<file path="config.mk">
export PLATFORM = ihp-sg13g2
export DESIGN_NAME = hazard_ctrl
export DESIGN_NICKNAME = d
export VERILOG_FILES = /design/src/rtl/hazard_ctrl.sv
export SDC_FILE = /design/constraint.sdc
export NUM_CORES = 1
export LEC_CHECK = 0
export BUFFER_PORTS_ARGS = -buffer_cell sg13g2_buf_2
export CAP_MARGIN = 10
export CORE_UTILIZATION = 56
export CTS_BUF_LIST = sg13g2_buf_16
export DETAILED_ROUTE_END_ITERATION = 10
export MAX_ROUTING_LAYER = Metal4
export PLACE_DENSITY_LB_ADDON = 0.2
export SLEW_MARGIN = 20
export SYNTH_ARGS = -nofsm -noshare
export SYNTH_HDL_FRONTEND = slang
export SYNTH_SLANG_ARGS = --single-unit
</file>
<file path="constraint.sdc">
create_clock -name clk_i -period 2 [get_ports clk_i]
set_input_delay 0.1 -clock clk_i [delete_from_list [all_inputs] [get_ports clk_i]]
set_output_delay 0.1 -clock clk_i [all_outputs]
set_load 0.02 [all_outputs]
</file>
<file path="src/rtl/hazard_ctrl.sv">
// hazard_ctrl: scoreboard-based data-hazard and branch-flush control for the
// in-order pipeline. Each destination-writing instruction issued from ID loads
// a per-register countdown with its result latency. Consumers stall until the
// count of every source they read has drained to zero. A taken branch holds
// flush for FLUSH_CYCLES cycles.
//
// Optional build macro HAZARD_PERF_CNT_EN adds saturating 32-bit stall and
// branch-flush event counters (stall_cnt_o, flush_cnt_o).
module hazard_ctrl #(
    parameter int unsigned NUM_REGS     = 32,
    parameter int unsigned REG_AW       = 5,
    parameter int unsigned LAT_W        = 3,
    parameter int unsigned FLUSH_CYCLES = 1
) (
    input  logic              clk_i,
    input  logic              rst_n_i,
    input  logic              id_valid_i,
    input  logic [REG_AW-1:0] id_rs1_i,
    input  logic [REG_AW-1:0] id_rs2_i,
    input  logic              id_rs1_used_i,
    input  logic              id_rs2_used_i,
    input  logic [REG_AW-1:0] id_rd_i,
    input  logic              id_rd_wr_i,
    input  logic [LAT_W-1:0]  id_lat_i,
    input  logic              branch_taken_i,
    output logic              pc_en_o,
    output logic              if_en_o,
    output logic              inhibit_ctrl_o,
    output logic              flush_o,
    output logic              stall_o
`ifdef HAZARD_PERF_CNT_EN
    ,
    output logic [31:0]       stall_cnt_o,
    output logic [31:0]       flush_cnt_o
`endif
);

    // Full address space so any REG_AW-bit address indexes the busy vector;
    // entries at or above NUM_REGS are tied low and never flag a hazard.
    localparam int unsigned ADDR_SPACE = 2 ** REG_AW;
    // The flush counter only has to hold FLUSH_CYCLES-1.
    localparam int unsigned FCNT_W     = (FLUSH_CYCLES > 1) ? $clog2(FLUSH_CYCLES) : 1;
    localparam logic [FCNT_W-1:0] FCNT_LOAD = FCNT_W'(FLUSH_CYCLES - 1);

    logic [LAT_W-1:0]      cnt     [NUM_REGS];
    logic [LAT_W-1:0]      cnt_nxt [NUM_REGS];
    logic [ADDR_SPACE-1:0] busy;
    logic [FCNT_W-1:0]     fcnt;
    logic [FCNT_W-1:0]     fcnt_nxt;

    logic flush_active;
    logic rs1_hit;
    logic rs2_hit;
    logic hazard;
    logic issue;
    logic rd_load;

    // Busy flag per architectural register; x0 and out-of-range addresses stay clear.
    always_comb begin
        busy = '0;
        for (int r = 1; r < NUM_REGS; r++) begin
            busy[r] = (cnt[r] != '0);
        end
    end

    // Hazard detection and the issue qualifier that gates scoreboard writes.
    always_comb begin
        flush_active = (fcnt != '0);
        rs1_hit      = id_rs1_used_i && (id_rs1_i != '0) && busy[id_rs1_i];
        rs2_hit      = id_rs2_used_i && (id_rs2_i != '0) && busy[id_rs2_i];
        hazard       = id_valid_i && (rs1_hit || rs2_hit);
        issue        = id_valid_i && !hazard && !branch_taken_i && !flush_active;
        rd_load      = issue && id_rd_wr_i && (id_rd_i != '0);
    end

    // Scoreboard next state: a new producer's latency wins over the decrement.
    always_comb begin
        for (int r = 0; r < NUM_REGS; r++) begin
            cnt_nxt[r] = cnt[r];
        end
        cnt_nxt[0] = '0;
        for (int r = 1; r < NUM_REGS; r++) begin
            if (rd_load && (id_rd_i == REG_AW'(r))) begin
                cnt_nxt[r] = id_lat_i;
            end else if (cnt[r] != '0) begin
                cnt_nxt[r] = cnt[r] - LAT_W'(1);
            end
        end
    end

    // Scoreboard counters; register 0 is reset and never loaded, so it stays zero.
    always_ff @(posedge clk_i or negedge rst_n_i) begin
        if (!rst_n_i) begin
            for (int r = 0; r < NUM_REGS; r++) begin
                cnt[r] <= '0;
            end
        end else begin
            for (int r = 0; r < NUM_REGS; r++) begin
                cnt[r] <= cnt_nxt[r];
            end
        end
    end

    // Flush stretch: every taken branch (re)loads the remaining flush cycles.
    always_comb begin
        fcnt_nxt = fcnt;
        if (branch_taken_i) begin
            fcnt_nxt = FCNT_LOAD;
        end else if (fcnt != '0) begin
            fcnt_nxt = fcnt - FCNT_W'(1);
        end
    end

    // Flush counter register.
    always_ff @(posedge clk_i or negedge rst_n_i) begin
        if (!rst_n_i) begin
            fcnt <= '0;
        end else begin
            fcnt <= fcnt_nxt;
        end
    end

    // Pipeline control in priority order: branch, flush tail, hazard, run.
    // Reset forces the free-running pattern regardless of inputs.
    always_comb begin
        pc_en_o        = 1'b1;
        if_en_o        = 1'b1;
        inhibit_ctrl_o = 1'b0;
        flush_o        = 1'b0;
        stall_o        = 1'b0;
        if (rst_n_i) begin
            if (branch_taken_i) begin
                if_en_o = 1'b0;
                flush_o = 1'b1;
            end else if (flush_active) begin
                flush_o = 1'b1;
            end else if (hazard) begin
                pc_en_o        = 1'b0;
                if_en_o        = 1'b0;
                inhibit_ctrl_o = 1'b1;
                stall_o        = 1'b1;
            end
        end
    end

`ifdef HAZARD_PERF_CNT_EN
    // Saturating event counters for stall cycles and taken branches.
    always_ff @(posedge clk_i or negedge rst_n_i) begin
        if (!rst_n_i) begin
            stall_cnt_o <= '0;
            flush_cnt_o <= '0;
        end else begin
            if (stall_o && (stall_cnt_o != 32'hFFFF_FFFF)) begin
                stall_cnt_o <= stall_cnt_o + 32'd1;
            end
            if (branch_taken_i && (flush_cnt_o != 32'hFFFF_FFFF)) begin
                flush_cnt_o <= flush_cnt_o + 32'd1;
            end
        end
    end
`endif

endmodule

</file>
Word level (Yosys, flattened, before mapping)
Cells that the tools add are included.
- add/sub/neg operators: 32
- muxes and demuxes: 81
- reduce and logical (&&, ||, !) cells: 110
- eq/ne operators: 31
- order comparisons: 2
- operator list (cell ; number):
    2-to-1 mux 3 bit ; 62
    nonzero test 3 bit ; 31
    subtractor 3 x 1 -> 3 bit (second input constant) ; 31
    equality test 5 bit (second input constant) ; 16
    nonzero test 2 bit ; 31
    logical AND 1 bit ; 41
    equality test 5 x 4 -> 1 bit (second input constant) ; 8
    equality test 5 x 3 -> 1 bit (second input constant) ; 4
    2-to-1 mux 1 bit ; 17
    nonzero test 5 bit ; 3
    less-than comparator 5 x 6 -> 1 bit (second input constant) ; 2
    binary-select mux 1 bit (select 5 bit) ; 2
    equality test 5 x 2 -> 1 bit (second input constant) ; 2
    equality test 5 x 1 -> 1 bit (second input constant) ; 1
    zero test 1 bit ; 3
    logical OR 1 bit ; 1
    subtractor 1 bit (second input constant) ; 1
- input port bits: 25
- output and inout bits: 5
- logic and storage cells: 288
- bits in registers: 94

Depth between registers and ports, before layout
Gate-level depths: netlist of the first run.
- word-level depth: 14
- mapped depth: 11
- gate-level depth less buffers: 7

Worst setup path after synthesis of the first run
No wires, ideal clock.
- path type: input -> output
- start: input id_rs1_i[2]
- end: output stall_o
- data arrival time: 1.536 ns
- setup slack: 0.364 ns
- data required time: 1.900 ns
- stages: 10
- buffers on the path: 4
- cells stage by stage: buf_2 mux4_1 nor3_1 a21oi_1 a221oi_1 buf_4 buf_4 o21ai_1 nor3_1 buf_1
- longest elaborated chain between the ends: 9
- elaborated cells on any way between the ends: 11
- those cells by class: mux (6); reduce/logical (5)
- RTL lines (element ; line ; RTL):
    start: declaration ; 18 ; input logic [REG_AW-1:0] id_rs1_i,
    binary-select mux 1 bit (select 5 bit) or nonzero test 5 bit (tied branches) ; 69 ; rs1_hit = id_rs1_used_i && (id_rs1_i != '0) && busy[id_rs1_i];
    2-to-1 mux 1 bit (not written as such) or logical AND 1 bit (tied branches) ; 69 ;
    logical AND 1 bit (*) ; 69 ;
    logical OR 1 bit (*) ; 71 ; hazard = id_valid_i && (rs1_hit || rs2_hit);
    logical AND 1 bit (*) ; 71 ;
    2-to-1 mux 1 bit (*) (4 in series) ; -- ;
    end: declaration ; 30 ; output logic stall_o
Every way passes the cells marked *; elsewhere a longest branch is shown, timed or not. The select of a mux whose other input is x is not followed.

Worst setup path in the final report of the first run
- start: register cnt[73] in the netlist's numbering
- end: output if_en_o
- longest elaborated chain between the ends: 10
- elaborated cells on any way between the ends: 13
- those cells by class: mux (8); reduce/logical (5)
- RTL lines (element ; line ; RTL):
    start: declaration ; 45 ; logic [LAT_W-1:0] cnt [NUM_REGS];
    start signal: indexed assignment ; 99 ; cnt[r] <= cnt_nxt[r];
    nonzero test 3 bit (*) ; 62 ; busy[r] = (cnt[r] != '0);
    binary-select mux 1 bit (select 5 bit) (on tied branches) ; 69, 70 ;
    2-to-1 mux 1 bit (on tied branches) ; 69, 70 ;
    logical AND 1 bit (on tied branches) ; 69, 70 ;
    logical OR 1 bit (*) ; 71 ;
    logical AND 1 bit (*) ; 71 ;
    2-to-1 mux 1 bit (*) ; 137 ; end else if (hazard) begin
    2-to-1 mux 1 bit (*) ; 135 ; end else if (flush_active) begin
    2-to-1 mux 1 bit (*) ; 132 ; if (branch_taken_i) begin
    2-to-1 mux 1 bit (*) ; 131 ; if (rst_n_i) begin
    end: declaration ; 27 ; output logic if_en_o,
Marks and branches as above.

==> results.cfg, run 1 <==
[run_status]
status = complete, but fails checks
violations = fanout limit

[routing]
vias_per_cell = 6.93
drt-initial-drc-count = 212
firstDrtPassIters = 4
drc = 0
drt_wl_total_mm = 19.7
ant_nets = 0
vias = 4396
wl_per_cell_um = 31.1

[worst_hold_path]
holdPathStages = 2
hold_class = primary input to flop

[floorplanning]
rows = 36
chipWidth_um = 173
core_um2 = 18600
io_pins = 30
initial_core_util = 0.569
dieArea_um2 = 29800
nWellTaps = 0
die_y_um = 173

[clocking]
htreeDepth = 4
numCtsBuffers = 17
clock_latency_ns = 0.22
cts-root-buf = buf_16
clkSinkCount = 93
ctsResizeCount = 0
cts_setup_buffers = 0
clk_path_buf_depth = 2
tritoncts = built
cts_hold_buf = 0
cts.reportedPaths.clkPinSlew_ns = 0.02

[grt]
grt_pass1_wl_mm = 30.8
track_usage = 0.129
grt_max_degree = 17
antenna_found_initial = 0
grt-ovfl-total = 0
grt_pass1_vias = 4464

[final_layout]
largest_reg_flops = 93
reg.largest.list = cnt (93)
antenna_cells = 0
multiInputGateArea_um2 = 5560
layout_commonest_cell = nor2_1
layout.area.seq_um2 = 4560
largest-register = cnt
fin_util = 0.625
syn_to_final_growth_pct = 9.80
drive_above_1_share = 0.161
final.fill_count = 929
layout_common_cells = nor2_1 (104), mux2_1 (96), dfrbpq_1 (93), buf_1 (40), buf_2 (38)
layout.cells.non_filler = 634
final_nets = 658

[critical_path]
worstPathRequired_ns = 1.90
cpMaxStageDelayCell = mux4_1
r2r_end = cnt[86]$_DFFE_PN0P_
start_kind = flop
cp_slowest_stage_delay_ns = 0.24
crit_end = if_en_o
path_class = flop to primary output
r2r_start = cnt[73]$_DFFE_PN0P_
cp-startpoint = cnt[73]$_DFFE_PN0P_
crit_path_end_kind = primary output
cp_top_family = compound AO/OA/AOI/OAI gates
arrival_ns = 1.80
cp_num_cells = 9
crit_top_cell = buf_2
crit_path_cell_trace = nor3_1 > mux4_1 > a21oi_1 > a221oi_1 > a21oi_2 > buf_2 > o21ai_1 > a21o_1 > buf_2
rrSetupSlack_ns = 0.19
reg2regPathDepth = 8
critPathBufInv = 2
worst-path-max-fanout = 7

[sta]
skew_ns = 0.0110
setup_viol = 0
fin_crit_ns = 1.90
tightest_slew_ns = 0.462
fin_crit_sh = 0.948
fmax_mhz = 527
slew_headroom = 0.816
hold_ws_ns = 0.145
final_max_slew_viol_count = 0
drv_fanout = 1
hold_violations = 0
rsz0062_at_grt = yes
fin_ws_ns = 0.103

[placed_design]
place.gp.congestion = 0.588
post-place-cells = 614
port_buffers = 29
place_ws_ns = 0.159
dp.final_hpwl_mm = 15.1

[pwr]
power.total_mw = 4.75
power.switching_mw = 0.809
p_int_mw = 3.94
pwr-share-clk = 0.380
switching_share = 0.170
power_frac_comb = 0.071
power_density_nw_per_um2 = 409
vdd_drop_max_mv = 7.63
seqPwrFrac = 0.549
leakagePower_nw = 507

[yosys]
yosysSeqAreaShare = 0.430
syn_area_um2 = 10600
syn-num-nets = 593
syn_inst = 568
syn_avg_cell_area_um2 = 18.6
synth.distinct_cells = 31
yosys_warnings = 1
ys_ff_latch = 93

[flow_run]
max-cap-violations = 0
## per-layer routing
layer   GRT usage  up-vias  wire [um]
Metal1          -     2239          -
Metal5          -        -          0
Metal2      0.239     2052      10500
Metal3      0.143      105       8470
Metal4    0.00107        0        715
## cell usage after synthesis (all sizes together)
cell type | n | area share
a21o | 33 | 0.040
a21oi | 6 | 0.0057
a221oi | 8 | 0.011
a22oi | 10 | 0.010
and2 | 34 | 0.029
buf | 33 | 0.041
dfrbpq | 93 | 0.43
inv | 11 | 0.0062
mux2 | 96 | 0.16
mux4 | 8 | 0.029
nand2 | 6 | 0.0045
nand2b | 3 | 0.0026
nand3 | 3 | 0.0026
nand3b | 5 | 0.0060
nor2 | 104 | 0.071
nor2b | 32 | 0.027
nor3 | 30 | 0.030
nor4 | 41 | 0.077
o21ai | 3 | 0.0026
or2 | 2 | 0.0017
or3 | 6 | 0.0072
or4 | 1 | 0.0014
## power by group through the flow
| stage | clock, mW | combinational [mW] | sequential (mW) |
|---|---|---|---|
| 5_1_grt | 1.89 | 0.366 | 2.61 |
| 2_1_floorplan | 0 | 0.228 | 2.62 |
| 6_report | 1.81 | 0.336 | 2.61 |
| 4_1_cts | 1.82 | 0.334 | 2.61 |
| 3_5_place_dp | 0 | 0.329 | 2.63 |
| 3_3_place_gp | 0 | 0.321 | 2.63 |
## kinds of logic after synthesis
| kind of cell | after synthesis | synth area share |
|---|---|---|
| buffers and inverters | 44 | 0.0468 |
| flip-flops | 93 | 0.430 |
| multiplexers | 104 | 0.193 |
| AND/OR/NAND/NOR | 267 | 0.261 |
| AO/OA/AOI/OAI | 60 | 0.0690 |
## area by class of cell
| class | instances | area share |
|---|---|---|
| clock buffer | 17 | 0.0663 |
| inverter | 11 | 0.00562 |
| multi-input combinational | 431 | 0.478 |
| clock inverter | 3 | 0.00140 |
| timing repair buffer | 79 | 0.0566 |
| sequential | 93 | 0.392 |
## worst min path at each step
stage,start,endpoint
2_1_floorplan,rst_n_i,cnt[0]$_DFFE_PN0P_
6_report,id_lat_i[0],cnt[54]$_DFFE_PN0P_
3_3_place_gp,cnt[21]$_DFFE_PN0P_,cnt[21]$_DFFE_PN0P_
3_5_place_dp,id_lat_i[0],cnt[54]$_DFFE_PN0P_
4_1_cts,id_lat_i[0],cnt[54]$_DFFE_PN0P_
5_1_grt,id_lat_i[2],cnt[41]$_DFFE_PN0P_
## through the flow
| step | instance area, um2 | setup TNS [ns] |
|---|---|---|
| after floorplan | 10600 | 0 |
| after global placement | 10800 | 0 |
| after detailed placement | 10800 | 0 |
| after CTS | 11600 | 0 |
| after global routing | 11600 | -0.0901 |
| final | 11600 | 0 |
(Power assumes the default switching activity.)
==> run 2, diff against run 1 <==
Settings changed: CORE_UTILIZATION 56 to 50.
==> run 2 against run 1 <==
Compared with the run above:
- the flow still finishes with violations (fanout limit)
- final area up 0.56%
- setup slack improved by 0.011 ns
- hold slack worse by 0.022 ns
- first-iteration DRC count decreased by 25%
- global-route usage shrank 1.3 points
- clock skew decreased by 0.0011 ns
- via count decreased by 2.3%
- sequential share of layout area is 0.22 points lower
- fmax up 0.56%
- combinational power hardly changed
- non-clock buffer count increased by 3
- critical path type unchanged
- largest cell class unchanged
- largest power group unchanged
==> results.cfg, run 2 (same netlist as run 1, synthesis figures left out) <==
[routing]
drc = 0
vias = 4293
drt_wl_total_mm = 19.7
metal3_length_mm = 8.99
wl_per_cell_um = 30.9
firstDrtPassIters = 4
vias_per_cell = 6.74
ant_nets = 0
routedLengthmetal2_mm = 10.4
wl_metal4_um = 313
drt-initial-drc-count = 160
top_layer = Metal4

[floorplanning]
core_um2 = 20800
rows = 38
initial_core_util = 0.509
io_pins = 30
chipWidth_um = 181
die_y_um = 181
dieArea_um2 = 32600
nWellTaps = 0

[final_layout]
layout_common_cells = nor2_1 (104), mux2_1 (96), dfrbpq_1 (93), buf_2 (42), buf_1 (37)
reg.largest.list = cnt (93)
layout.cells.non_filler = 637
layout_commonest_cell = nor2_1
largest-register = cnt
fin_util = 0.562
drive_above_1_share = 0.174
largest_reg_flops = 93
fin_area_um2 = 11700
final_nets = 661
final.fill_count = 1096
antenna_cells = 0
syn_to_final_growth_pct = 10.4

[sta]
tightest_slew_ns = 0.428
tns_ns = 0
drv_fanout = 1
final_max_slew_viol_count = 0
fin_crit_sh = 0.943
setup_viol = 0
skew_ns = 0.00992
rsz0062_at_grt = yes
fin_crit_ns = 1.89
fin_ws_ns = 0.114
slew_headroom = 0.829
fmax_mhz = 530
hold_violations = 0
hold_ws_ns = 0.123

[pwr]
power_density_nw_per_um2 = 406
leakagePower_nw = 644
vdd_drop_max_mv = 5.66
power.total_mw = 4.74

[critical_path]
worstPathRequired_ns = 1.90
cp-startpoint = cnt[46]$_DFFE_PN0P_
start_kind = flop
crit_path_end_kind = primary output
r2r_start = cnt[46]$_DFFE_PN0P_
path_class = flop to primary output
arrival_ns = 1.79
worst-path-max-fanout = 7

[flow_run]
max-cap-violations = 0

[placed_design]
place.gp.congestion = 0.632
dp.final_hpwl_mm = 15.0
place_area_um2 = 10800
place_ws_ns = 0.126
post-place-cells = 613
port_buffers = 29

[clocking]
clk_path_buf_depth = 2
clock_latency_ns = 0.22
numCtsBuffers = 17
cts-root-buf = buf_16
htreeDepth = 4
cts_hold_buf = 0
tritoncts = built
clkSinkCount = 93
cts.reportedPaths.clkPinSlew_ns = 0.02

[grt]
grt-ovfl-total = 0
grt_max_degree = 17
antenna_found_initial = 0
grt_pass1_wl_mm = 31.2
track_usage = 0.116
grt_pass1_vias = 4536

[worst_hold_path]
hold_class = primary input to flop
min-delay-start = id_lat_i[1]

[run_status]
status = complete, but fails checks
violations = fanout limit
-- run 2: cell count changes in the layout (fill, tap and decap cells not counted), sizes merged --
cell / before / now
buf: 96 / 99
-- run 2: path summary, 6_finish.rpt --
kind,end,slack (ns),cells past startpoint
hold / removal,cnt[61]$_DFFE_PN0P_,0.12,2
hold reg to reg,cnt[21]$_DFFE_PN0P_,0.39,2
setup / recovery,stall_o,0.11,9
setup reg to reg,cnt[59]$_DFFE_PN0P_,0.13,9
max in group asynchronous,cnt[50]$_DFFE_PN0P_,1.20,4
min in group asynchronous,cnt[31]$_DFFE_PN0P_,0.14,1
-- run 2: timing repair --
item	4_1_cts	5_1_grt
setup endpoints to repair	0	44
resized for setup	0	7
setup buffers	0	4
-- run 2: worst max-delay path, cell delays in order, from the launching register on --
cell and delay, ns:
dfrbpq_1 0.20, nor2_1 0.10, a22oi_1 0.12, mux4_1 0.22
a21oi_1 0.08, a221oi_1 0.27, buf_8 0.16, o21ai_1 0.14
nor3_1 0.14, buf_2 0.14
-- run 2: final cells by class --
type                    count  area, um2  area share
clock buffers              17        771      0.0660
clock inverters             3       16.3     0.00140
inverters                  11       65.3     0.00559
multi-input cells         431       5580       0.477
flip-flops and latches     93       4560       0.390
repair buffers             82        702      0.0601
-- run 2: report_power, final --
group / switching, mW / total, mW / internal [mW]
Combinational: 0.195 / 0.334 / 0.139
Clock: 0.570 / 1.80 / 1.23
Sequential: 0.0297 / 2.61 / 2.58
Total: 0.795 / 4.74 / 3.95
-- run 2: layer usage --
layer,vias to the layer above,GRT usage
Metal1,2245,-
Metal2,1994,0.203
Metal3,54,0.137
Metal4,0,0
Metal5,-,-
